This run uses the ASAP7 PDK with modified .lib files. The gates' delay, capacitance and power values were changed, so the results differ from those of the original ASAP7. The other PDK files (.lef, .gds, wire RC) are unchanged.

## config.mk

```make
export PLATFORM = asap7
export DESIGN_NAME = alien_bullet_ctrl
export DESIGN_NICKNAME = d
export VERILOG_FILES = /design/src/rtl/game_pkg.sv /design/src/rtl/alien_bullet_slot.sv /design/src/rtl/alien_bullet_ctrl.sv
export SDC_FILE = /design/constraint.sdc
export NUM_CORES = 1
export LEC_CHECK = 0
export ABC_CLOCK_PERIOD_IN_PS = 386
export BC_NLDM_LIB_FILES = /design/modified/asap7sc7p5t_AO_RVT_FF_nldm_211120.lib /design/modified/asap7sc7p5t_INVBUF_RVT_FF_nldm_220122.lib /design/modified/asap7sc7p5t_OA_RVT_FF_nldm_211120.lib /design/modified/asap7sc7p5t_SIMPLE_RVT_FF_nldm_211120.lib /design/modified/asap7sc7p5t_SEQ_RVT_FF_nldm_220123.lib
export BUFFER_PORTS_ARGS = -buffer_cell BUFx3_ASAP7_75t_R
export CORE_UTILIZATION = 55
export CORNER = BC
export CTS_CLUSTER_SIZE = 16
export DETAILED_ROUTE_END_ITERATION = 6
export GPL_ROUTABILITY_DRIVEN = 0
export PLACE_DENSITY = 0.82
export SLEW_MARGIN = 20
export SYNTH_ARGS = -nofsm -noshare
export SYNTH_HDL_FRONTEND = slang
export SYNTH_SLANG_ARGS = --single-unit
```

## constraint.sdc

```tcl
# times in ps, capacitances in fF
create_clock -name clk -period 386 [get_ports clk]
set_clock_uncertainty 20 [all_clocks]
set_input_delay 57.9 -clock clk [delete_from_list [all_inputs] [get_ports clk]]
set_output_delay 57.9 -clock clk [all_outputs]
set_load 3 [all_outputs]
```

## src/rtl/game_pkg.sv

```systemverilog
// Shared playfield and sprite geometry for the alien game blocks.
// Used as parameter defaults by the formation and bullet controllers.
package game_pkg;

  localparam int X_W      = 10;
  localparam int Y_W      = 9;
  localparam int SCREEN_W = 640;
  localparam int SCREEN_H = 480;

  localparam int ALIEN_W  = 16;
  localparam int ALIEN_H  = 16;

  localparam int PLAYER_Y = 440;
  localparam int PLAYER_W = 32;
  localparam int PLAYER_H = 16;

endpackage

```

## src/rtl/alien_bullet_slot.sv

```systemverilog
// One alien bullet slot: load, fall on move, retire at bottom, hitbox test.
// Ports: clk/reset, load/load_x/load_y, move, clear, player_x -> valid, x, y, hit.
module alien_bullet_slot #(
  parameter int BULLET_SPEED = 2,
  parameter int SCREEN_H     = game_pkg::SCREEN_H,
  parameter int PLAYER_Y     = game_pkg::PLAYER_Y,
  parameter int PLAYER_W     = game_pkg::PLAYER_W,
  parameter int PLAYER_H     = game_pkg::PLAYER_H
) (
  input  logic                     clk,
  input  logic                     reset,
  input  logic                     load,
  input  logic [game_pkg::X_W-1:0] load_x,
  input  logic [game_pkg::Y_W-1:0] load_y,
  input  logic                     move,
  input  logic                     clear,
  input  logic [game_pkg::X_W-1:0] player_x,
  output logic                     valid,
  output logic [game_pkg::X_W-1:0] x,
  output logic [game_pkg::Y_W-1:0] y,
  output logic                     hit
);

  import game_pkg::*;

  localparam int BW = X_W + 1;
  localparam int YN = Y_W + 1;

  logic             valid_q, valid_d;
  logic [X_W-1:0]   x_q, x_d;
  logic [Y_W-1:0]   y_q, y_d;
  logic [YN-1:0]    y_nxt;
  logic [BW-1:0]    x_lo, x_hi, xb, yb;

  assign y_nxt = {1'b0, y_q} + YN'(BULLET_SPEED);

  // hitbox bounds are widened so player_x + PLAYER_W never wraps
  assign xb   = {1'b0, x_q};
  assign yb   = BW'(y_q);
  assign x_lo = {1'b0, player_x};
  assign x_hi = x_lo + BW'(PLAYER_W);

  assign hit = valid_q
             && (xb >= x_lo) && (xb < x_hi)
             && (yb >= BW'(PLAYER_Y))
             && (yb < BW'(PLAYER_Y + PLAYER_H));

  always_comb begin
    valid_d = valid_q;
    x_d     = x_q;
    y_d     = y_q;
    priority case (1'b1)
      clear: valid_d = 1'b0;
      move && valid_q: begin
        // a retired bullet keeps its last on-screen y
        if (y_nxt >= YN'(SCREEN_H)) valid_d = 1'b0;
        else y_d = y_nxt[Y_W-1:0];
      end
      load: begin
        valid_d = 1'b1;
        x_d     = load_x;
        y_d     = load_y;
      end
      default: ;
    endcase
  end

  always_ff @(posedge clk) begin
    if (reset) begin
      valid_q <= 1'b0;
      x_q     <= '0;
      y_q     <= '0;
    end else begin
      valid_q <= valid_d;
      x_q     <= x_d;
      y_q     <= y_d;
    end
  end

  assign valid = valid_q;
  assign x     = x_q;
  assign y     = y_q;

endmodule

```

## src/rtl/alien_bullet_ctrl.sv

```systemverilog
// Alien bullet controller: round-robin shooter, slot allocation, hit/drop pulses.
// Ports: clk/reset, move_tick, alien_shoot, alien x/y buses, player_x -> bullets, player_hit, shot_dropped.
module alien_bullet_ctrl #(
  parameter int NUM_ALIENS   = 5,
  parameter int NUM_BULLETS  = 4,
  parameter int BULLET_SPEED = 2,
  parameter int SCREEN_H     = game_pkg::SCREEN_H,
  parameter int ALIEN_W      = game_pkg::ALIEN_W,
  parameter int ALIEN_H      = game_pkg::ALIEN_H,
  parameter int PLAYER_Y     = game_pkg::PLAYER_Y,
  parameter int PLAYER_W     = game_pkg::PLAYER_W,
  parameter int PLAYER_H     = game_pkg::PLAYER_H
) (
  input  logic                                 clk,
  input  logic                                 reset,
  input  logic                                 move_tick,
  input  logic                                 alien_shoot,
  input  logic [game_pkg::X_W*NUM_ALIENS-1:0]  alien_x_flat,
  input  logic [game_pkg::Y_W*NUM_ALIENS-1:0]  alien_y_flat,
  input  logic [game_pkg::X_W-1:0]             player_x,
  output logic [NUM_BULLETS-1:0]               bullet_valid,
  output logic [game_pkg::X_W*NUM_BULLETS-1:0] bullet_x_flat,
  output logic [game_pkg::Y_W*NUM_BULLETS-1:0] bullet_y_flat,
  output logic                                 player_hit,
  output logic                                 shot_dropped
);

  import game_pkg::*;

  localparam int PW = (NUM_ALIENS > 1) ? $clog2(NUM_ALIENS) : 1;
  localparam int XS = X_W + 1;
  localparam int YS = Y_W + 1;

  logic [PW-1:0]          ptr_q, ptr_d;
  logic                   hit_q, hit_d;
  logic                   drop_q, drop_d;
  logic [NUM_BULLETS-1:0] valid, hit, sel, load;
  logic                   any_free, spawn_ok, accept;
  logic [X_W-1:0]         ax;
  logic [Y_W-1:0]         ay;
  logic [XS-1:0]          sx;
  logic [YS-1:0]          sy;

  assign ax = alien_x_flat[int'(ptr_q)*X_W +: X_W];
  assign ay = alien_y_flat[int'(ptr_q)*Y_W +: Y_W];
  assign sx = {1'b0, ax} + XS'(ALIEN_W / 2);
  assign sy = {1'b0, ay} + YS'(ALIEN_H);

  assign spawn_ok = (sx <= XS'((1 << X_W) - 1))
                 && (sy <  YS'(SCREEN_H));

  // lowest free slot, judged on registered valid only
  always_comb begin
    sel      = '0;
    any_free = 1'b0;
    for (int i = 0; i < NUM_BULLETS; i++) begin
      if (!valid[i] && !any_free) begin
        sel[i]   = 1'b1;
        any_free = 1'b1;
      end
    end
  end

  assign accept = alien_shoot && any_free && spawn_ok;
  assign load   = accept ? sel : '0;

  always_comb begin
    ptr_d  = ptr_q;
    drop_d = alien_shoot && !accept;
    hit_d  = |hit;
    if (accept) begin
      if (ptr_q == PW'(NUM_ALIENS - 1)) ptr_d = '0;
      else ptr_d = ptr_q + 1'b1;
    end
  end

  always_ff @(posedge clk) begin
    if (reset) begin
      ptr_q  <= '0;
      hit_q  <= 1'b0;
      drop_q <= 1'b0;
    end else begin
      ptr_q  <= ptr_d;
      hit_q  <= hit_d;
      drop_q <= drop_d;
    end
  end

  for (genvar g = 0; g < NUM_BULLETS; g++) begin : g_slot
    alien_bullet_slot #(
      .BULLET_SPEED(BULLET_SPEED),
      .SCREEN_H    (SCREEN_H),
      .PLAYER_Y    (PLAYER_Y),
      .PLAYER_W    (PLAYER_W),
      .PLAYER_H    (PLAYER_H)
    ) u_slot (
      .clk     (clk),
      .reset   (reset),
      .load    (load[g]),
      .load_x  (sx[X_W-1:0]),
      .load_y  (sy[Y_W-1:0]),
      .move    (move_tick),
      .clear   (hit[g]),
      .player_x(player_x),
      .valid   (valid[g]),
      .x       (bullet_x_flat[g*X_W +: X_W]),
      .y       (bullet_y_flat[g*Y_W +: Y_W]),
      .hit     (hit[g])
    );
  end

  assign bullet_valid = valid;
  assign player_hit   = hit_q;
  assign shot_dropped = drop_q;

endmodule

```

## asap7_excerpts/config.mk

```make
# Excerpt of asap7/config.mk
# The design's config.mk overrides what is set with ?=.
export DONT_USE_CELLS          = *x1p*_ASAP7* *xp*_ASAP7*
export DONT_USE_CELLS          += SDF* ICG*
export IO_PLACER_H             ?= M4
export IO_PLACER_V             ?= M5
export MIN_ROUTING_LAYER       ?= M2
export MIN_CLK_ROUTING_LAYER   ?= M4
export MAX_ROUTING_LAYER       ?= M7
```

## asap7_excerpts/tech.lef

```lef
# Excerpt of asap7/lef/asap7_tech_1x_201209.lef
LAYER M1
  TYPE ROUTING ;
  DIRECTION VERTICAL ;
  PITCH 0.036 ;
  WIDTH 0.018 ;
END M1
LAYER M2
  TYPE ROUTING ;
  DIRECTION HORIZONTAL ;
  WIDTH 0.018 ;
  PITCH 0.045 0.036 ;
END M2
LAYER M3
  TYPE ROUTING ;
  DIRECTION VERTICAL ;
  PITCH 0.036 ;
  WIDTH 0.018 ;
END M3
LAYER M4
  TYPE ROUTING ;
  DIRECTION HORIZONTAL ;
  PITCH 0.048 ;
  WIDTH 0.024 ;
END M4
LAYER M5
  TYPE ROUTING ;
  DIRECTION VERTICAL ;
  PITCH 0.048 ;
  WIDTH 0.024 ;
END M5
LAYER M6
  TYPE ROUTING ;
  DIRECTION HORIZONTAL ;
  PITCH 0.064 ;
  WIDTH 0.032 ;
END M6
LAYER M7
  TYPE ROUTING ;
  DIRECTION VERTICAL ;
  PITCH 0.064 ;
  WIDTH 0.032 ;
  TYPE ROUTING ;
  DIRECTION VERTICAL ;
END M7
# Excerpt of asap7/lef/asap7sc7p5t_28_R_1x_220121a.lef
SITE asap7sc7p5t
  CLASS CORE ;
  SIZE 0.054 BY 0.270 ;
END asap7sc7p5t
```

## asap7_excerpts/setRC.tcl

```tcl
# Excerpt of asap7/setRC.tcl
# kohm/um and fF/um, for estimates until the routed wires are extracted.
set_layer_rc -layer M2 -resistance 4.62311E-02 -capacitance 1.84542E-01
set_layer_rc -layer M3 -resistance 3.63251E-02 -capacitance 1.53955E-01
set_layer_rc -layer M4 -resistance 2.03083E-02 -capacitance 1.89434E-01
set_layer_rc -layer M5 -resistance 1.93005E-02 -capacitance 1.71593E-01
set_layer_rc -layer M6 -resistance 1.18619E-02 -capacitance 1.76146E-01
set_layer_rc -layer M7 -resistance 1.25311E-02 -capacitance 1.47030E-01
set_wire_rc -signal -resistance 3.23151E-02 -capacitance 1.73323E-01
set_wire_rc -clock -resistance 5.13971E-02 -capacitance 1.44549E-01
```

## asap7_excerpts/modified/cells.lib

```liberty
/* modified .lib (not the original values) */
/* Excerpt of the modified library that the flow read. It holds, for a selection of cell families,
   the type with the most total area after synthesis of the first run. Some cells of the worst setup
   path after layout of the first run are included. Delay tables are given for some arcs of that
   path, cut to the rows and columns near its slews and loads. Where several tables fit an arc's
   edges, the slowest sets its delay; tables that set no delay on this path are left out. Further
   tables are examples, with their first few index points only. Units and nominal conditions, the
   same in each file, are given once. Other cells, attributes and tables are omitted. */
/* /design/modified/asap7sc7p5t_AO_RVT_FF_nldm_211120.lib (modified) */
library (asap7sc7p5t_AO_RVT_FF_nldm_211120) {
  delay_model : table_lookup;
  capacitive_load_unit (1,ff);
  leakage_power_unit : "1pW";
  time_unit : "1ps";
  voltage_unit : "1V";
  nom_voltage : 0.77;
  lu_table_template (delay_template_7x7_x1) {
    variable_1 : input_net_transition;
    variable_2 : total_output_net_capacitance;
  }
  cell (AO21x1_ASAP7_75t_R) {
    area : 0.08748;
    leakage_power () {
      value : 52.4897;
    }
    pin (Y) {
      direction : output;
      function : "(A1 * A2) + (B)";
      max_capacitance : 46.08;
    }
    pin (A1) {
      direction : input;
      capacitance : 0.75641;
    }
    pin (A2) {
      direction : input;
      capacitance : 0.773691;
    }
    pin (B) {
      direction : input;
      capacitance : 0.774045;
    }
  }
  cell (AO221x1_ASAP7_75t_R) {
    area : 0.1458;
    pin (Y) {
      direction : output;
      function : "(A1 * A2) + (B1 * B2) + (C)";
      max_capacitance : 46.08;
      timing () {
        related_pin : "A1";
        timing_sense : positive_unate;
        timing_type : combinational;
        when : "(A2 * B1 * !B2 * !C)";
        cell_fall (delay_template_7x7_x1) {
          index_1 ("5, 10, 20");
          index_2 ("0.72, 1.44, 2.88");
          values ( \
            "18.8405, 21.1824, 25.0909", \
            "19.7075, 22.0503, 25.9653", \
            "21.2526, 23.5877, 27.4905" \
          );
        }
      }
    }
    pin (A1) {
      direction : input;
      capacitance : 0.639766;
    }
    pin (A2) {
      direction : input;
      capacitance : 0.598059;
    }
    pin (B1) {
      direction : input;
      capacitance : 0.695931;
    }
    pin (B2) {
      direction : input;
      capacitance : 0.655855;
    }
    pin (C) {
      direction : input;
      capacitance : 0.651983;
    }
  }
}
/* /design/modified/asap7sc7p5t_INVBUF_RVT_FF_nldm_220122.lib (modified) */
library (asap7sc7p5t_INVBUF_RVT_FF_nldm_211120) {
  lu_table_template (delay_template_7x7_x1) {
    variable_1 : input_net_transition;
    variable_2 : total_output_net_capacitance;
  }
  cell (BUFx2_ASAP7_75t_R) {
    area : 0.0729;
    leakage_power () {
      value : 83.4995;
    }
    pin (Y) {
      direction : output;
      function : "A";
      max_capacitance : 92.16;
    }
    pin (A) {
      direction : input;
      capacitance : 0.611665;
    }
  }
  cell (BUFx3_ASAP7_75t_R) {
    area : 0.08748;
    pin (Y) {
      direction : output;
      function : "A";
      max_capacitance : 92.16;
      timing () {
        related_pin : "A";
        timing_sense : positive_unate;
        timing_type : combinational;
        cell_fall (delay_template_7x7_x1) {
          index_1 ("5, 10, 20");
          index_2 ("2.88, 5.76, 11.52");
          values ( \
            "8.40928, 10.0663, 12.9929", \
            "9.39449, 11.0473, 13.9751", \
            "11.2736, 12.9296, 15.8651" \
          );
        }
      }
    }
    pin (A) {
      direction : input;
      capacitance : 0.735124;
    }
  }
  cell (INVx1_ASAP7_75t_R) {
    area : 0.04374;
    leakage_power () {
      value : 19.5697;
    }
    pin (Y) {
      direction : output;
      function : "!A";
      max_capacitance : 46.08;
    }
    pin (A) {
      direction : input;
      capacitance : 0.929854;
    }
  }
  cell (INVx4_ASAP7_75t_R) {
    area : 0.08748;
    pin (Y) {
      direction : output;
      function : "!A";
      max_capacitance : 184.32;
      timing () {
        related_pin : "A";
        timing_sense : negative_unate;
        timing_type : combinational;
        cell_fall (delay_template_7x7_x1) {
          index_1 ("20, 40, 80");
          index_2 ("11.52, 23.04");
          values ( \
            "14.1371, 21.0152", \
            "18.3241, 26.9416", \
            "23.475, 35.1019" \
          );
        }
      }
    }
    pin (A) {
      direction : input;
      capacitance : 3.52689;
    }
  }
}
/* /design/modified/asap7sc7p5t_OA_RVT_FF_nldm_211120.lib (modified) */
library (asap7sc7p5t_OA_RVT_FF_nldm_211120) {
  lu_table_template (delay_template_7x7_x1) {
    variable_1 : input_net_transition;
    variable_2 : total_output_net_capacitance;
  }
  power_lut_template (power_template_7x7_x1) {
    variable_1 : input_transition_time;
    variable_2 : total_output_net_capacitance;
  }
  cell (OA211x2_ASAP7_75t_R) {
    area : 0.11664;
    leakage_power () {
      value : 91.1921;
    }
    pin (Y) {
      direction : output;
      function : "(A1 * B * C) + (A2 * B * C)";
      max_capacitance : 92.16;
      timing () {
        related_pin : "B";
        timing_sense : positive_unate;
        timing_type : combinational;
        when : "(A1 * A2 * C)";
        cell_fall (delay_template_7x7_x1) {
          index_1 ("20, 40, 80, 160");
          index_2 ("1.44, 2.88, 5.76");
          values ( \
            "34.8245, 38.1362, 43.4094", \
            "42.8286, 46.1032, 51.37", \
            "55.9856, 59.5128, 65.0373", \
            "75.0713, 79.0003, 84.9932" \
          );
        }
      }
      internal_power () {
        related_pin : "C";
        when : "(!A1 * A2 * B)";
        rise_power (power_template_7x7_x1) {
          index_1 ("5, 10, 20");
          index_2 ("1.44, 2.88, 5.76");
          values ( \
            "0.133029, 0.136507, 0.141859", \
            "0.131795, 0.135155, 0.140554", \
            "0.130264, 0.133103, 0.134758" \
          );
        }
      }
    }
    pin (A1) {
      direction : input;
      capacitance : 0.541166;
    }
    pin (A2) {
      direction : input;
      capacitance : 0.570419;
    }
    pin (B) {
      direction : input;
      capacitance : 0.437017;
    }
    pin (C) {
      direction : input;
      capacitance : 0.447261;
    }
  }
  cell (OA221x2_ASAP7_75t_R) {
    area : 0.23328;
    pin (Y) {
      direction : output;
      function : "(A1 * B1 * C) + (A1 * B2 * C) + (A2 * B1 * C) + (A2 * B2 * C)";
      max_capacitance : 92.16;
      timing () {
        related_pin : "A2";
        timing_sense : positive_unate;
        timing_type : combinational;
        when : "(!A1 * B1 * B2 * C)";
        cell_fall (delay_template_7x7_x1) {
          index_1 ("10, 20");
          index_2 ("1.44, 2.88, 5.76");
          values ( \
            "32.1742, 35.4136, 40.5784", \
            "35.4539, 38.6836, 43.8849" \
          );
        }
      }
    }
    pin (A1) {
      direction : input;
      capacitance : 0.961795;
    }
    pin (A2) {
      direction : input;
      capacitance : 1.02501;
    }
    pin (B1) {
      direction : input;
      capacitance : 0.942725;
    }
    pin (B2) {
      direction : input;
      capacitance : 1.00898;
    }
    pin (C) {
      direction : input;
      capacitance : 0.985599;
    }
  }
  cell (OA33x2_ASAP7_75t_R) {
    area : 0.1458;
    pin (Y) {
      direction : output;
      function : "(A1 * B1) + (A1 * B2) + (A1 * B3) + (A2 * B1) + (A2 * B2) + (A2 * B3) + (A3 * B1) + (A3 * B2) + (A3 * B3)";
      max_capacitance : 92.16;
      timing () {
        related_pin : "A3";
        timing_sense : positive_unate;
        timing_type : combinational;
        when : "(!A1 * !A2 * B1 * B2 * B3)";
        cell_fall (delay_template_7x7_x1) {
          index_1 ("10, 20");
          index_2 ("1.44, 2.88, 5.76");
          values ( \
            "33.9518, 37.4604, 43.0261", \
            "36.9749, 40.4802, 46.0554" \
          );
        }
      }
    }
    pin (A1) {
      direction : input;
      capacitance : 0.578531;
    }
    pin (A2) {
      direction : input;
      capacitance : 0.549407;
    }
    pin (A3) {
      direction : input;
      capacitance : 0.613542;
    }
    pin (B1) {
      direction : input;
      capacitance : 0.612837;
    }
    pin (B2) {
      direction : input;
      capacitance : 0.593412;
    }
    pin (B3) {
      direction : input;
      capacitance : 0.648884;
    }
  }
}
/* /design/modified/asap7sc7p5t_SIMPLE_RVT_FF_nldm_211120.lib (modified) */
library (asap7sc7p5t_SIMPLE_RVT_FF_nldm_250407) {
  lu_table_template (delay_template_7x7) {
    variable_1 : input_net_transition;
    variable_2 : total_output_net_capacitance;
  }
  power_lut_template (power_template_7x7) {
    variable_1 : input_transition_time;
    variable_2 : total_output_net_capacitance;
  }
  cell (AND2x2_ASAP7_75t_R) {
    area : 0.08748;
    cell_leakage_power : 50.2642;
    leakage_power () {
      value : 50.2642;
    }
    pin (Y) {
      direction : output;
      function : "(A * B)";
      max_capacitance : 92.16;
      timing () {
        related_pin : "A";
        timing_sense : positive_unate;
        timing_type : combinational;
        cell_rise (delay_template_7x7) {
          index_1 ("5, 10");
          index_2 ("1.44, 2.88");
          values ( \
            "14.5132, 16.9983", \
            "15.4819, 17.9646" \
          );
        }
      }
    }
    pin (A) {
      direction : input;
      capacitance : 0.644701;
    }
    pin (B) {
      direction : input;
      capacitance : 0.657793;
    }
  }
  cell (MAJx2_ASAP7_75t_R) {
    area : 0.13122;
    cell_leakage_power : 96.6396;
    leakage_power () {
      value : 96.6396;
    }
    pin (Y) {
      direction : output;
      function : "(A * B) + (A * C) + (B * C)";
      max_capacitance : 92.16;
      timing () {
        related_pin : "A";
        timing_sense : positive_unate;
        timing_type : combinational;
        cell_rise (delay_template_7x7) {
          index_1 ("5, 10");
          index_2 ("1.44, 2.88, 5.76");
          values ( \
            "13.7316, 15.856, 19.4903", \
            "14.925, 17.0462, 20.6716" \
          );
        }
      }
    }
    pin (A) {
      direction : input;
      capacitance : 0.699694;
    }
    pin (B) {
      direction : input;
      capacitance : 1.32574;
    }
    pin (C) {
      direction : input;
      capacitance : 1.14168;
    }
  }
  cell (NAND2x1_ASAP7_75t_R) {
    area : 0.08748;
    cell_leakage_power : 73.0228;
    leakage_power () {
      value : 73.0228;
    }
    pin (Y) {
      direction : output;
      function : "(!A) + (!B)";
      max_capacitance : 46.08;
      timing () {
        related_pin : "A";
        timing_sense : negative_unate;
        timing_type : combinational;
        cell_rise (delay_template_7x7) {
          index_1 ("5, 10");
          index_2 ("0.72, 1.44");
          values ( \
            "5.35091, 6.73247", \
            "6.48185, 7.87166" \
          );
        }
      }
      internal_power () {
        related_pin : "B";
        rise_power (power_template_7x7) {
          index_1 ("5, 10, 20");
          index_2 ("0.72, 1.44, 2.88");
          values ( \
            "0.191654, 0.20954, 0.225905", \
            "0.1748, 0.190318, 0.208367", \
            "0.168841, 0.178125, 0.190579" \
          );
        }
      }
    }
    pin (A) {
      direction : input;
      capacitance : 1.21925;
    }
    pin (B) {
      direction : input;
      capacitance : 1.22102;
    }
  }
  cell (NOR2x1_ASAP7_75t_R) {
    area : 0.08748;
    cell_leakage_power : 28.4412;
    leakage_power () {
      value : 28.4412;
    }
    pin (Y) {
      direction : output;
      function : "(!A * !B)";
      max_capacitance : 46.08;
      timing () {
        related_pin : "A";
        timing_sense : negative_unate;
        timing_type : combinational;
        cell_rise (delay_template_7x7) {
          index_1 ("5, 10, 20");
          index_2 ("0.72, 1.44, 2.88");
          values ( \
            "4.59917, 5.87965, 8.38411", \
            "5.42528, 6.74663, 9.26362", \
            "6.48957, 8.06499, 10.8618" \
          );
        }
      }
    }
    pin (A) {
      direction : input;
      capacitance : 1.11123;
    }
    pin (B) {
      direction : input;
      capacitance : 1.12627;
    }
  }
  cell (OR3x1_ASAP7_75t_R) {
    area : 0.08748;
    cell_leakage_power : 61.8857;
    leakage_power () {
      value : 61.8857;
    }
    pin (Y) {
      direction : output;
      function : "(A) + (B) + (C)";
      max_capacitance : 46.08;
      timing () {
        related_pin : "A";
        timing_sense : positive_unate;
        timing_type : combinational;
        cell_rise (delay_template_7x7) {
          index_1 ("5, 10, 20");
          index_2 ("0.72, 1.44, 2.88");
          values ( \
            "7.98842, 9.65288, 12.7726", \
            "9.11376, 10.7803, 13.9061", \
            "10.6509, 12.3414, 15.51" \
          );
        }
      }
    }
    pin (A) {
      direction : input;
      capacitance : 0.830193;
    }
    pin (B) {
      direction : input;
      capacitance : 0.778747;
    }
    pin (C) {
      direction : input;
      capacitance : 0.82076;
    }
  }
  cell (XNOR2x2_ASAP7_75t_R) {
    area : 0.16038;
    cell_leakage_power : 118.861;
    leakage_power () {
      value : 118.861;
    }
    pin (Y) {
      direction : output;
      function : "(A * B) + (!A * !B)";
      max_capacitance : 92.16;
      timing () {
        related_pin : "A";
        timing_sense : non_unate;
        timing_type : combinational;
        cell_rise (delay_template_7x7) {
          index_1 ("5, 10, 20");
          index_2 ("1.44, 2.88, 5.76");
          values ( \
            "17.4177, 19.3223, 22.7417", \
            "18.3882, 20.2973, 23.7134", \
            "20.0868, 21.9936, 25.4184" \
          );
        }
      }
    }
    pin (A) {
      direction : input;
      capacitance : 1.19046;
    }
    pin (B) {
      direction : input;
      capacitance : 1.11577;
    }
  }
}
/* /design/modified/asap7sc7p5t_SEQ_RVT_FF_nldm_220123.lib (modified) */
library (asap7sc7p5t_SEQ_RVT_FF_nldm_220123) {
  lu_table_template (delay_template_7x7) {
    variable_1 : input_net_transition;
    variable_2 : total_output_net_capacitance;
  }
  power_lut_template (passive_power_template_7x1) {
    variable_1 : input_transition_time;
  }
  cell (DFFHQNx1_ASAP7_75t_R) {
    area : 0.2916;
    leakage_power () {
      value : 93.4328;
    }
    pin (QN) {
      direction : output;
      function : "IQN";
      max_capacitance : 46.08;
      timing () {
        related_pin : "CLK";
        timing_sense : non_unate;
        timing_type : rising_edge;
        cell_rise (delay_template_7x7) {
          index_1 ("5, 10, 20");
          index_2 ("5.76, 11.52, 23.04");
          values ( \
            "39.2536, 51.3819, 74.4907", \
            "40.4391, 52.5773, 75.6774", \
            "42.3995, 54.5268, 77.634" \
          );
        }
      }
    }
    pin (CLK) {
      direction : input;
      capacitance : 0.673393;
      internal_power () {
        when : "(!D * !QN)";
        fall_power (passive_power_template_7x1) {
          index_1 ("5, 10");
          values ( \
            "0.664244, 0.658882" \
          );
        }
      }
    }
    pin (D) {
      direction : input;
      capacitance : 0.801542;
    }
    ff (IQN,IQNN) {
      clocked_on : "CLK";
      next_state : "!D";
    }
  }
}
```

(results with the modified .lib)
Cells and area after synthesis of the first run, for the excerpt's cell types
Instances and area
  DFFHQNx1: count 85, area of all instances 24.786 µm²
  OA211x2: count 83, area of all instances 9.681 µm²
  NAND2x1: count 90, area of all instances 7.873 µm²
  AND2x2: count 71, area of all instances 6.211 µm²
  AO21x1: count 70, area of all instances 6.124 µm²
  INVx1: count 124, area of all instances 5.424 µm²
  BUFx2: count 62, area of all instances 4.520 µm²
  OR3x1: count 47, area of all instances 4.112 µm²
  XNOR2x2: count 16, area of all instances 2.566 µm²
  NOR2x1: count 29, area of all instances 2.537 µm²
  AO221x1: count 16, area of all instances 2.333 µm²
  MAJx2: count 5, area of all instances 0.656 µm²
  BUFx3: count 7, area of all instances 0.612 µm²
  OA33x2: count 4, area of all instances 0.583 µm²
  OA221x2: count 1, area of all instances 0.233 µm²
  INVx4: count 1, area of all instances 0.087 µm²
  types not in the excerpt (26): count 245, area of all instances 30.122 µm²
  all cells: count 956, area of all instances 108.461 µm²

Slew, load and delay along the final worst setup path of the first run
Loads are pin plus wire capacitance. Wire resistance can move a delay away from a plain table lookup.
Launch
  kind: reg-to-reg
  launch clock arrival: 30.9 ps
Arc by arc
  DFFHQNx1: arc CLK -> QN, edge in and out rise -> rise, wire delay to the input 0.0 ps, input slew 15.0 ps, fanout 7, load capacitance 7.77 fF, arc delay 45.3 ps, output arrival 76.3 ps
  INVx4: arc A -> Y, edge in and out rise -> fall, wire delay to the input 0.5 ps, input slew 41.9 ps, fanout 18, load capacitance 13.20 fF, arc delay 19.0 ps, output arrival 95.8 ps
  OA211x2: arc C -> Y, edge in and out fall -> fall, wire delay to the input 1.7 ps, input slew 27.9 ps, fanout 1, load capacitance 0.75 fF, arc delay 38.3 ps, output arrival 135.8 ps
  OA33x2: arc A3 -> Y, edge in and out fall -> fall, wire delay to the input 0.1 ps, input slew 10.9 ps, fanout 1, load capacitance 0.93 fF, arc delay 32.9 ps, output arrival 168.9 ps
  BUFx3: arc A -> Y, edge in and out fall -> fall, wire delay to the input 0.1 ps, input slew 12.3 ps, fanout 8, load capacitance 9.43 fF, arc delay 12.9 ps, output arrival 181.8 ps
  AO221x1: arc A1 -> Y, edge in and out fall -> fall, wire delay to the input 0.6 ps, input slew 12.6 ps, fanout 2, load capacitance 2.25 fF, arc delay 24.5 ps, output arrival 206.9 ps
  OA21x2: arc A2 -> Y, edge in and out fall -> fall, wire delay to the input 0.3 ps, input slew 15.5 ps, fanout 11, load capacitance 9.38 fF, arc delay 35.3 ps, output arrival 242.5 ps
  AO32x1: arc A2 -> Y, edge in and out fall -> fall, wire delay to the input 1.1 ps, input slew 33.5 ps, fanout 7, load capacitance 8.78 fF, arc delay 42.0 ps, output arrival 285.6 ps
  OA211x2: arc B -> Y, edge in and out fall -> fall, wire delay to the input 2.8 ps, input slew 47.8 ps, fanout 1, load capacitance 1.06 fF, arc delay 44.5 ps, output arrival 332.9 ps
  OA221x2: arc A2 -> Y, edge in and out fall -> fall, wire delay to the input 0.1 ps, input slew 12.1 ps, fanout 1, load capacitance 0.94 fF, arc delay 31.7 ps, output arrival 364.7 ps
End of the path
  data arrival time: 364.7 ps
  required time: 395.9 ps
  slack: 31.1 ps

(results with the modified .lib)
==> results.sh, run 1 <==
export IMPL_status="finished, final reports clean"
export IMPL_internal_power_w=0.0005643
export IMPL_syn_inst=956
export IMPL_crit_required_ps=396
export IMPL_syn_nets=1065
export IMPL_synthToLayoutAreaGrowth_pct=15.65
export IMPL_clkTransAtPathRegs_ps=15
export IMPL_rsz0062_at_grt="false"
export IMPL_grt_pass1_wl_um=4321
export IMPL_ant_nets=0
export IMPL_path_cells="INVx4, OA211x2, OA33x2, BUFx3, AO221x1, OA21x2, AO32x1, OA211x2, OA221x2"
export IMPL_crit_path_max_incr_delay_ps=45
export IMPL_hold_class="flip-flop to flip-flop"
export IMPL_synth_top_area_share_pct=22.85
export IMPL_power_switching_w=0.0004525
export IMPL_grt_usage_pct=12.74
export IMPL_root_buffer="BUFx4"
export IMPL_seq_area_frac_synth_pct=22.85
export IMPL_cp_start_kind="flip-flop"
export IMPL_synth_area_leaders="DFFHQNx1, OA211x2, NAND2x1"
export IMPL_cpMaxStageDelayCell="DFFHQNx1"
export IMPL_post_route_cell_area_um2=125.4
export IMPL_final_util_pct=65.13
export IMPL_ir_drop_v=0.002283
export IMPL_crit_top_cell="OA211x2"
export IMPL_synth_warnings=1
export IMPL_vias=9740
export IMPL_end_kind="flip-flop"
export IMPL_dpl_cell_area_um2=123.7
export IMPL_grt_max_degree=59
export IMPL_drtPass1Iterations=6
export IMPL_cts_sinks=85
export IMPL_final_max_slew_violation_count=0
export IMPL_grt_overflow=0
export IMPL_drive_gt1_share_pct=43.92
export IMPL_h_tree_depth=3
export IMPL_grt_pass1_vias=8586
export IMPL_hold_buffers=0
export IMPL_avgSynthCellArea_um2=0.1135
export IMPL_fp_dieArea_um2=257.3
export IMPL_clk_path_buf_depth=2
export IMPL_power_frac_clock_pct=21.9
export IMPL_die_h_um=16.04
export IMPL_ys_ff_latch=85
export IMPL_fin_crit_ps=354.9
export IMPL_max_slew_margin_rel_pct=68.81
export IMPL_combPwrFrac_pct=41.8
export IMPL_drc=0
export IMPL_post_cts_resized=0
export IMPL_rows=51
export IMPL_io_buffers=190
export IMPL_diodes=0
export IMPL_dp_hpwl_um=2212
export IMPL_coreArea_um2=192.6
export IMPL_cp_top_family="compound AO/OA/AOI/OAI gates"
export IMPL_layout_commonest_cell="BUFx3"
export IMPL_fp_dieW_um=16.04
export IMPL_cts_buffers=9
export IMPL_crit_fanout=18
export IMPL_drt_iter0_drc=241
export IMPL_arrival_ps=365
export IMPL_path_buf_inv=2
export IMPL_pre_cts_ws_ps=31.90
export IMPL_finalHoldViolCount=0
export IMPL_synthArstFlopShare_pct=0
export IMPL_seqPwrFrac_pct=36.3
export IMPL_synth_area_um2=108.5
export IMPL_fin_ws_ps=31.15
export IMPL_fmax_mhz=2818
export IMPL_drv_cap=0
export IMPL_final_cell_mix="BUFx3, INVx1, NAND2x1"
export IMPL_cts_setup_buffers=0
export IMPL_p_sw_share_pct=44.50
export IMPL_drt_wl_total_um=2787
export IMPL_start_util_pct=56.32
export IMPL_hold_slack_ps=20.47
export IMPL_worst_slew_pin_slew_ps=99.81
export IMPL_synth_top_area_cell="DFFHQNx1"
export IMPL_io_pins=191
export IMPL_tns_ps=0
export IMPL_p_leak_nw=65.14
export IMPL_nNetsFinal=1206
export IMPL_setup_viol=0
export IMPL_ys_flop_type="DFFHQNx1"
export IMPL_cellPowerDensity_nw_per_um2=8106
export IMPL_clk_latency_ps=32
export IMPL_path_class="flip-flop to flip-flop"
export IMPL_ys_types=42
export IMPL_vias_per_cell=8.090
export IMPL_period_share_pct=91.93
export IMPL_tritoncts="built"
export IMPL_routedWlPerCell_um=2.315
## tightest hold or removal path, cell delays in order (launching register included)
cell and delay [ps]:
DFFHQNx1 30, AO21x1 12, AOI21x1 7
## power by group through the flow
stage	Sequential, W	Clock [W]	Combinational, W
2_1_floorplan	0.000369	0	0.000341
3_3_place_gp	0.000379	0	0.000420
3_5_place_dp	0.000379	0	0.000422
4_1_cts	0.000369	0.000223	0.000423
5_1_grt	0.000371	0.000233	0.000441
6_report	0.000369	0.000222	0.000425
## cells in the mapped netlist (7+ instances only)
master      n
AO22x1     12
AO221x1    16
OA31x2      8
AO32x1     31
OR2x2      25
BUFx2      62
AOI21x1    20
AND2x2     71
OR3x1      47
AOI221x1    8
DFFHQNx1   85
NAND2x1    90
AND4x1     11
AO21x1     70
BUFx3       7
OA211x2    83
OA21x2     30
INVx1     124
NOR2x1     29
XNOR2x2    16
OAI21x1    13
OR4x1      17
AND3x1     21
OA22x2      7
## area by class of cell
type | count | area, um^2
multi-input cells | 674 | 72.68
clock buffers | 10 | 1.021
well taps | 102 | 2.974
fillers | 1079 | 67.16
clock inverters | 6 | 0.7582
repair buffers | 201 | 17.64
flip-flops and latches | 85 | 24.79
inverters | 126 | 5.570
## per-stage QoR
| stage | cells | total power [W] |
|---|---|---|
| 6_report | 1204 | 0.001017 |
| 5_1_grt | 1204 | 0.001045 |
| 4_1_cts | 1204 | 0.001015 |
| 3_5_place_dp | 1188 | 0.0008014 |
| 3_3_place_gp | 1188 | 0.0007993 |
| 2_1_floorplan | 956 | 0.0007102 |
## logic make-up after synthesis
kind of cell	Yosys count	share of synthesized area, %
adder cells (fa/ha/maj)	5	0.6049
AND/OR/NAND/NOR	320	26.58
XOR/XNOR	21	3.105
buffers and inverters	197	10.14
AO/OA/AOI/OAI	328	36.73
flip-flops	85	22.85
## path summary, 6_finish.rpt
| kind | from | cells past startpoint | slack [ps] | end |
|---|---|---|---|---|
| setup / recovery | ptr_q[0] | 9 | 31 | g_slot[2].u_slot.y[1] |
| setup reg to reg | ptr_q[0] | 9 | 31 | g_slot[2].u_slot.y[1] |
| hold / removal | g_slot[3].u_slot.y[0] | 2 | 20 | g_slot[3].u_slot.y[0] |
| hold reg to reg | g_slot[3].u_slot.y[0] | 2 | 20 | g_slot[3].u_slot.y[0] |
## state kept, by name, summed over array words and instances (netlist names)
name and count:
g_slot.u_slot.valid 4, g_slot.u_slot.y 36, ptr_q 3, shot_dropped 1
g_slot.u_slot.x 40, player_hit 1
## per-layer routing
layer	part of all wire, %	wire, um	GRT usage [%]
M4	16	432	5.716
M2	34	958	28.52
M3	47	1310	24.70
M5	3.1	86	3.265
M7	0	0	0
M6	0	0	0
(Power assumes the default switching activity.)
==> run 2, diff against run 1 <==
--- a/config.mk
+++ b/config.mk
@@ -5,15 +5,17 @@
 export SDC_FILE = /design/constraint.sdc
 export NUM_CORES = 1
 export LEC_CHECK = 0
+export ABC_AREA = 1
 export ABC_CLOCK_PERIOD_IN_PS = 386
 export BC_NLDM_LIB_FILES = /design/modified/asap7sc7p5t_AO_RVT_FF_nldm_211120.lib /design/modified/asap7sc7p5t_INVBUF_RVT_FF_nldm_220122.lib /design/modified/asap7sc7p5t_OA_RVT_FF_nldm_211120.lib /design/modified/asap7sc7p5t_SIMPLE_RVT_FF_nldm_211120.lib /design/modified/asap7sc7p5t_SEQ_RVT_FF_nldm_220123.lib
 export BUFFER_PORTS_ARGS = -buffer_cell BUFx3_ASAP7_75t_R
-export CORE_UTILIZATION = 55
+export CORE_UTILIZATION = 57
 export CORNER = BC
 export CTS_CLUSTER_SIZE = 16
 export DETAILED_ROUTE_END_ITERATION = 6
 export GPL_ROUTABILITY_DRIVEN = 0
-export PLACE_DENSITY = 0.82
+export PLACE_DENSITY = 0.83
+export SETUP_SLACK_MARGIN = 15.0
 export SLEW_MARGIN = 20
 export SYNTH_ARGS = -nofsm -noshare
 export SYNTH_HDL_FRONTEND = slang
(results with the modified .lib)
==> run 2 against run 1 <==
  * Fmax up 11%
  * Setup slack improved by 36 ps
  * First-iteration DRC count down 34%
  * Critical path depth grew 4
  * Power up 7.1%
  * Global-route usage down 1.1 points
  * Die area grew 9.1%
  * Flip-flop and latch count is the same
  * Worst hold slack got worse by 2.7 ps
  * Largest cell class unchanged
==> results.sh, run 2 <==
export IMPL_drive_gt1_share_pct=25.20
export IMPL_internal_power_w=0.0005742
export IMPL_p_sw_share_pct=47.25
export IMPL_pre_cts_ws_ps=74.65
export IMPL_avgSynthCellArea_um2=0.1122
export IMPL_root_buffer="BUFx4"
export IMPL_grt_pass1_wl_um=4294
export IMPL_yosys_area_share_simple_pct=51.32
export IMPL_largest_reg_flops=40
export IMPL_layout_commonest_cell="NOR2x1"
export IMPL_synthArstFlopShare_pct=0
export IMPL_crit_top_cell="NAND2x1"
export IMPL_grt_max_degree=69
export IMPL_rsz0062_at_grt="false"
export IMPL_ys_ff_latch=85
export IMPL_tns_ps=0
export IMPL_end_kind="flip-flop"
export IMPL_power_frac_clock_pct=19.3
export IMPL_drt_iter0_drc=160
export IMPL_tritoncts="built"
export IMPL_fin_ws_ps=67.16
export IMPL_drtPass1Iterations=3
export IMPL_synth_top_area_cell="NOR2x1"
export IMPL_ys_types=40
export IMPL_ant_nets=0
export IMPL_final_max_slew_violation_count=0
export IMPL_syn_nets=1215
export IMPL_rows=54
export IMPL_synth_comb_area_leader="simple AND/OR/NAND/NOR gates"
export IMPL_finalHoldViolCount=0
export IMPL_io_pins=191
export IMPL_routedWlPerCell_um=1.995
export IMPL_drc=0
export IMPL_path_cells="INVx6, NOR2x2, NAND2x1, INVx3, NAND2x1, NAND2x1, NAND3x2, NOR3x2, NOR3x1, BUFx3, INVx1, AO21x1, NOR2x1"
export IMPL_period_share_pct=82.60
export IMPL_start_util_pct=57.97
export IMPL_synthTopCellsByCount="NOR2x1, INVx1, NAND2x1, DFFHQNx1, NOR3x1"
export IMPL_h_tree_depth=3
export IMPL_synth_area_um2=124.1
export IMPL_crit_required_ps=390
export IMPL_nNetsFinal=1375
export IMPL_combPwrFrac_pct=47.1
export IMPL_crit_path_max_incr_delay_ps=54
export IMPL_path_class="flip-flop to flip-flop"
export IMPL_clk_latency_ps=32
export IMPL_fp_dieW_um=16.76
export IMPL_p_leak_nw=66.01
export IMPL_clkTransAtPathRegs_ps=20
export IMPL_vias=9497
export IMPL_synth_compound_area_share_pct=16.54
export IMPL_power_switching_w=0.0005144
export IMPL_synth_xor_area_share_pct=2.584
export IMPL_io_buffers=190
export IMPL_clk_path_buf_depth=2
export IMPL_synth_area_leaders="NOR2x1, DFFHQNx1, NOR3x1"
export IMPL_final_cell_mix="NOR2x1, BUFx3, INVx1"
export IMPL_ys_flop_type="DFFHQNx1"
export IMPL_vias_per_cell=6.892
export IMPL_synthAdderAreaFrac_pct=0.7400
export IMPL_coreArea_um2=214.2
export IMPL_hold_buffers=0
export IMPL_synth_warnings=1
export IMPL_cellPowerDensity_nw_per_um2=7670
export IMPL_cp_top_family="simple AND/OR/NAND/NOR gates"
export IMPL_cp_start_kind="flip-flop"
export IMPL_synth_top_area_share_pct=21.35
export IMPL_cts_sinks=85
export IMPL_fmax_mhz=3136
export IMPL_synth_most_common_cell="NOR2x1"
export IMPL_worst_slew_pin_slew_ps=94.86
export IMPL_seq_area_frac_synth_pct=19.97
export IMPL_max_slew_margin_rel_pct=70.36
export IMPL_cts_buffers=9
export IMPL_wl_m3_um=1279
export IMPL_hold_slack_ps=17.78
export IMPL_dp_hpwl_um=2289
export IMPL_cts_setup_buffers=0
export IMPL_syn_inst=1106
export IMPL_post_route_cell_area_um2=142.0
export IMPL_drt_wl_total_um=2749
export IMPL_synthToLayoutAreaGrowth_pct=14.35
export IMPL_drv_cap=0
export IMPL_status="finished, final reports clean"
export IMPL_ir_drop_v=0.002725
export IMPL_post_cts_resized=0
export IMPL_drt_m2_wl_um=1046
export IMPL_die_h_um=16.76
export IMPL_hold_class="flip-flop to flip-flop"
export IMPL_totalPowerFinal_w=0.001089
export IMPL_dpl_cell_area_um2=140.2
export IMPL_seqPwrFrac_pct=33.7
export IMPL_cpMaxStageDelayCell="DFFHQNx1"
export IMPL_fp_dieArea_um2=280.8
export IMPL_path_buf_inv=4
export IMPL_setup_viol=0
export IMPL_diodes=0
export IMPL_grt_usage_pct=11.69
export IMPL_arrival_ps=322
export IMPL_wl_m4_um=326
export IMPL_grt_pass1_vias=8736
export IMPL_grt_overflow=0
export IMPL_crit_fanout=24
export IMPL_fin_crit_ps=318.8
==> run 2: cell count changes in the layout (fill, tap and decap cells not counted), moves of 12 or more <==
cell	before	now
AO32x1	31	0
OR3x1	47	4
NAND3x1	0	19
NAND2x1	90	126
OR2x2	25	5
AND2x2	71	16
NOR3x1	4	75
AO221x1	16	4
OA211x2	83	0
INVx1	124	141
AOI21x1	20	41
NOR2x1	29	303
AO21x1	70	58
NOR2x2	0	17
==> run 2: worst register-to-register path, stage by stage (launching register included) <==
cell      delay (ps)
DFFHQNx1          54
INVx6             19
NOR2x2            22
NAND2x1           24
INVx3             16
NAND2x1           10
NAND2x1            9
NAND3x2           14
NOR3x2            17
NOR3x1             9
BUFx3             13
INVx1             49
AO21x1            29
NOR2x1             5
==> run 2: routing by layer <==
layer / track usage (%) / vias to the layer above / share of wire, %
M1: - / 3844 / -
M2: 27.25 / 4972 / 38
M3: 22.87 / 573 / 47
M4: 4.116 / 108 / 12
M5: 2.751 / 0 / 3.5
M6: 0 / 0 / 0
M7: 0 / - / 0
==> run 2: layout make-up <==
type | count | area [um^2]
flip-flops and latches | 85 | 24.79
clock buffers | 11 | 1.166
clock inverters | 4 | 0.2916
repair buffers | 197 | 17.47
multi-input cells | 825 | 88.35
well taps | 108 | 3.149
fillers | 1200 | 72.20
inverters | 148 | 6.736
==> run 2: final timing paths <==
path / from / end / slack [ps] / cells past startpoint
max: ptr_q[0] / g_slot[3].u_slot.x[9] / 67 / 13
min: g_slot[0].u_slot.y[0] / g_slot[0].u_slot.y[0] / 18 / 2
max reg2reg: ptr_q[0] / g_slot[3].u_slot.x[9] / 67 / 13
min reg2reg: g_slot[0].u_slot.y[0] / g_slot[0].u_slot.y[0] / 18 / 2
==> run 2: logic make-up after synthesis <==
group / after synthesis
AO/OA/AOI/OAI: 179
adder cells (fa/ha/maj): 7
AND/OR/NAND/NOR: 619
buffers and inverters: 196
flip-flops: 85
XOR/XNOR: 20
==> run 2: power by group through the flow <==
stage | clock (W) | combinational, W | sequential, W
6_report | 0.000210 | 0.000513 | 0.000366
5_1_grt | 0.000220 | 0.000534 | 0.000368
4_1_cts | 0.000210 | 0.000512 | 0.000367
3_5_place_dp | 0 | 0.000511 | 0.000376
3_3_place_gp | 0 | 0.000507 | 0.000376
2_1_floorplan | 0 | 0.000427 | 0.000370
==> run 2: stage by stage <==
stage | std cells | util, %
after floorplan | 1106 | -
after global placement | 1362 | 65.45
after detailed placement | 1362 | 65.45
after CTS | 1377 | 66.14
after global routing | 1378 | 66.29
final | 1378 | 66.29
==> run 3, diff against run 2 <==
--- a/config.mk
+++ b/config.mk
@@ -6,15 +6,15 @@
 export NUM_CORES = 1
 export LEC_CHECK = 0
 export ABC_AREA = 1
-export ABC_CLOCK_PERIOD_IN_PS = 386
+export ABC_CLOCK_PERIOD_IN_PS = 280
 export BC_NLDM_LIB_FILES = /design/modified/asap7sc7p5t_AO_RVT_FF_nldm_211120.lib /design/modified/asap7sc7p5t_INVBUF_RVT_FF_nldm_220122.lib /design/modified/asap7sc7p5t_OA_RVT_FF_nldm_211120.lib /design/modified/asap7sc7p5t_SIMPLE_RVT_FF_nldm_211120.lib /design/modified/asap7sc7p5t_SEQ_RVT_FF_nldm_220123.lib
 export BUFFER_PORTS_ARGS = -buffer_cell BUFx3_ASAP7_75t_R
-export CORE_UTILIZATION = 57
+export CORE_UTILIZATION = 52
 export CORNER = BC
 export CTS_CLUSTER_SIZE = 16
 export DETAILED_ROUTE_END_ITERATION = 6
 export GPL_ROUTABILITY_DRIVEN = 0
-export PLACE_DENSITY = 0.83
+export PLACE_DENSITY = 0.8
 export SETUP_SLACK_MARGIN = 15.0
 export SLEW_MARGIN = 20
 export SYNTH_ARGS = -nofsm -noshare
==> constraint.sdc (replaced) <==
# times in ps, capacitances in fF
create_clock -name clk -period 280 [get_ports clk]
set_clock_uncertainty 20 [all_clocks]
set_input_delay 42 -clock clk [delete_from_list [all_inputs] [get_ports clk]]
set_output_delay 42 -clock clk [all_outputs]
set_load 3 [all_outputs]
(results with the modified .lib)
==> run 3 against run 2 <==
  * Flip-flop and latch count did not move
  * Register-to-register slack lost 45 ps
  * Cell area grew 2.7%
  * Sequential share of layout area shrank 0.43 points
==> results.sh, run 3 (synthesis gave the netlist of run 2 again) <==
export IMPL_busiest_layer="M2"
export IMPL_path_class="flip-flop to flip-flop"
export IMPL_worst_slew_pin_slew_ps=139.7
export IMPL_path_cells="BUFx6f, INVx5, NOR2x2, NAND2x1, INVx3, NAND2x1, NAND2x1, NAND3x2, NOR3x2, NOR3x2, INVx4, AO21x1, NOR2x1"
export IMPL_worst_path_stages=13
export IMPL_dp_cells=1379
export IMPL_p_sw_share_pct=48.51
export IMPL_cp_start_kind="flip-flop"
export IMPL_drc=0
export IMPL_rows=56
export IMPL_die_h_um=17.45
export IMPL_ant_nets=0
export IMPL_hold_class="input port to flip-flop"
export IMPL_clk_path_buf_depth=2
export IMPL_grt_max_degree=55
export IMPL_routedWlPerCell_um=2.008
export IMPL_regArea_um2=24.82
export IMPL_cpMaxStageDelayCell="DFFHQNx2"
export IMPL_drv_cap=0
export IMPL_totalPowerFinal_w=0.001557
export IMPL_crit_path_max_incr_delay_ps=40
export IMPL_ir_drop_v=0.003751
export IMPL_tritoncts="built"
export IMPL_grt_pass1_vias=8995
export IMPL_final_max_slew_violation_count=0
export IMPL_start_util_pct=53.35
export IMPL_coreArea_um2=232.7
export IMPL_seqPwrFrac_pct=32.4
export IMPL_grt_overflow=0
export IMPL_largest_reg_flops=40
export IMPL_cellPowerDensity_nw_per_um2=10690
export IMPL_synthToLayoutAreaGrowth_pct=17.39
export IMPL_fp_dieW_um=17.45
export IMPL_final_cell_count_no_fill=1414
export IMPL_drtPass1Iterations=4
export IMPL_power_switching_w=0.0007555
export IMPL_status="finished, final reports clean"
export IMPL_crit_fanout=16
export IMPL_drive_gt1_share_pct=27.11
export IMPL_fillers=1268
export IMPL_diodes=0
export IMPL_setup_viol=0
export IMPL_finalHoldViolCount=0
export IMPL_p_leak_nw=69.67
export IMPL_clkTransAtPathRegs_ps=16
export IMPL_m3_usage_pct=22.41
export IMPL_crit_required_ps=286
export IMPL_internal_power_w=0.0008018
export IMPL_combPwrFrac_pct=46.8
export IMPL_vias_per_cell=6.781
export IMPL_cp_top_family="simple AND/OR/NAND/NOR gates"
export IMPL_arrival_ps=264
export IMPL_root_buffer="BUFx4"
export IMPL_vias=9588
export IMPL_cts_sinks=85
export IMPL_crit_top_cell="NAND2x1"
export IMPL_io_pins=191
export IMPL_final_util_pct=62.63
export IMPL_drt_iter0_drc=116
export IMPL_final_cell_mix="NOR2x1, BUFx3, INVx1"
export IMPL_end_kind="flip-flop"
export IMPL_clk_latency_ps=32
export IMPL_drt_wl_total_um=2840
export IMPL_rsz0062_at_grt="false"
export IMPL_io_buffers=190
export IMPL_r2r_cells=13
export IMPL_grt_util_m4_pct=3.618
export IMPL_grtUsagem2_pct=26.25
export IMPL_period_share_pct=92.21
export IMPL_grt_usage_pct=11.32
export IMPL_nNetsFinal=1406
export IMPL_layout_commonest_cell="NOR2x1"
export IMPL_max_slew_margin_rel_pct=56.34
export IMPL_power_frac_clock_pct=20.8
export IMPL_h_tree_depth=3
export IMPL_worstHoldPathCells=3
export IMPL_cts_buffers=9
export IMPL_fmax_mhz=3873
export IMPL_dp_hpwl_um=2317
export IMPL_grt_pass1_wl_um=4452
export IMPL_path_buf_inv=4
export IMPL_fin_crit_ps=258.2
export IMPL_fp_dieArea_um2=304.5
export IMPL_multi_input_area_um2=88.44
-- run 3: cell count changes in the layout (fill, tap and decap cells not counted), sizes merged --
cell | previous run | this run
NOR2 | 320 | 321
INV | 152 | 151
CKINVDC | 0 | 3
BUF | 208 | 237
-- run 3: final timing paths --
check	from	end	slack (ps)
max	ptr_q[1]	g_slot[1].u_slot.y[0]	22
min	alien_shoot	shot_dropped	8
max reg2reg	ptr_q[1]	g_slot[1].u_slot.y[0]	22
min reg2reg	g_slot[1].u_slot.y[0]	g_slot[1].u_slot.y[0]	17
-- run 3: layout make-up --
type | instances | area share (%)
Multi-Input combinational cell | 826 | 60.69
Sequential cell | 85 | 17.03
Timing Repair Buffer | 227 | 13.78
Inverter | 148 | 4.672
Tap cell | 112 | 2.241
Clock inverter | 6 | 0.8604
Clock buffer | 10 | 0.7304
-- run 3: stage by stage --
stage               setup TNS, ps  instance area [um^2]  hold WS, ps  setup WS, ps
floorplan                       0                 124.1        15.96         39.97
global placement                0                 141.5        17.27         3.824
detailed placement        -0.9238                 141.5        17.13       -0.3698
CTS                             0                 144.1        6.590         15.19
global route                    0                 145.7        6.890         14.59
finish                          0                 145.7        8.002         21.80
-- run 3: tightest hold or removal path: stages --
cell and delay, ps:
BUFx2 7, BUFx3 7, AND3x1 11
-- run 3: layer usage --
metal	share of wire [%]	vias up	wire length (um)
M7	0	-	0
M6	0	0	0
M5	3.4	0	96
M4	11	95	311
M3	47	560	1340
M2	38	5026	1092
M1	-	3907	-
-- run 3: timing repair --
action | 4_1_cts | 5_1_grt
pin swaps | 1 | 5
endpoints found under the hold margin | 1 | 0
gates cloned | 1 | 0
setup buffers | 0 | 17
resized for setup | 4 | 3
endpoints found under the setup margin | 45 | 55
hold buffers | 1 | 0
-- run 3: power by group through the flow --
stage	Combinational (W)	Sequential, W	Clock (W)
floorplan	0.000588	0.000510	0
global placement	0.000710	0.000520	0
detailed placement	0.000715	0.000520	0
CTS	0.000718	0.000506	0.000327
global route	0.000760	0.000506	0.000340
finish	0.000729	0.000504	0.000325
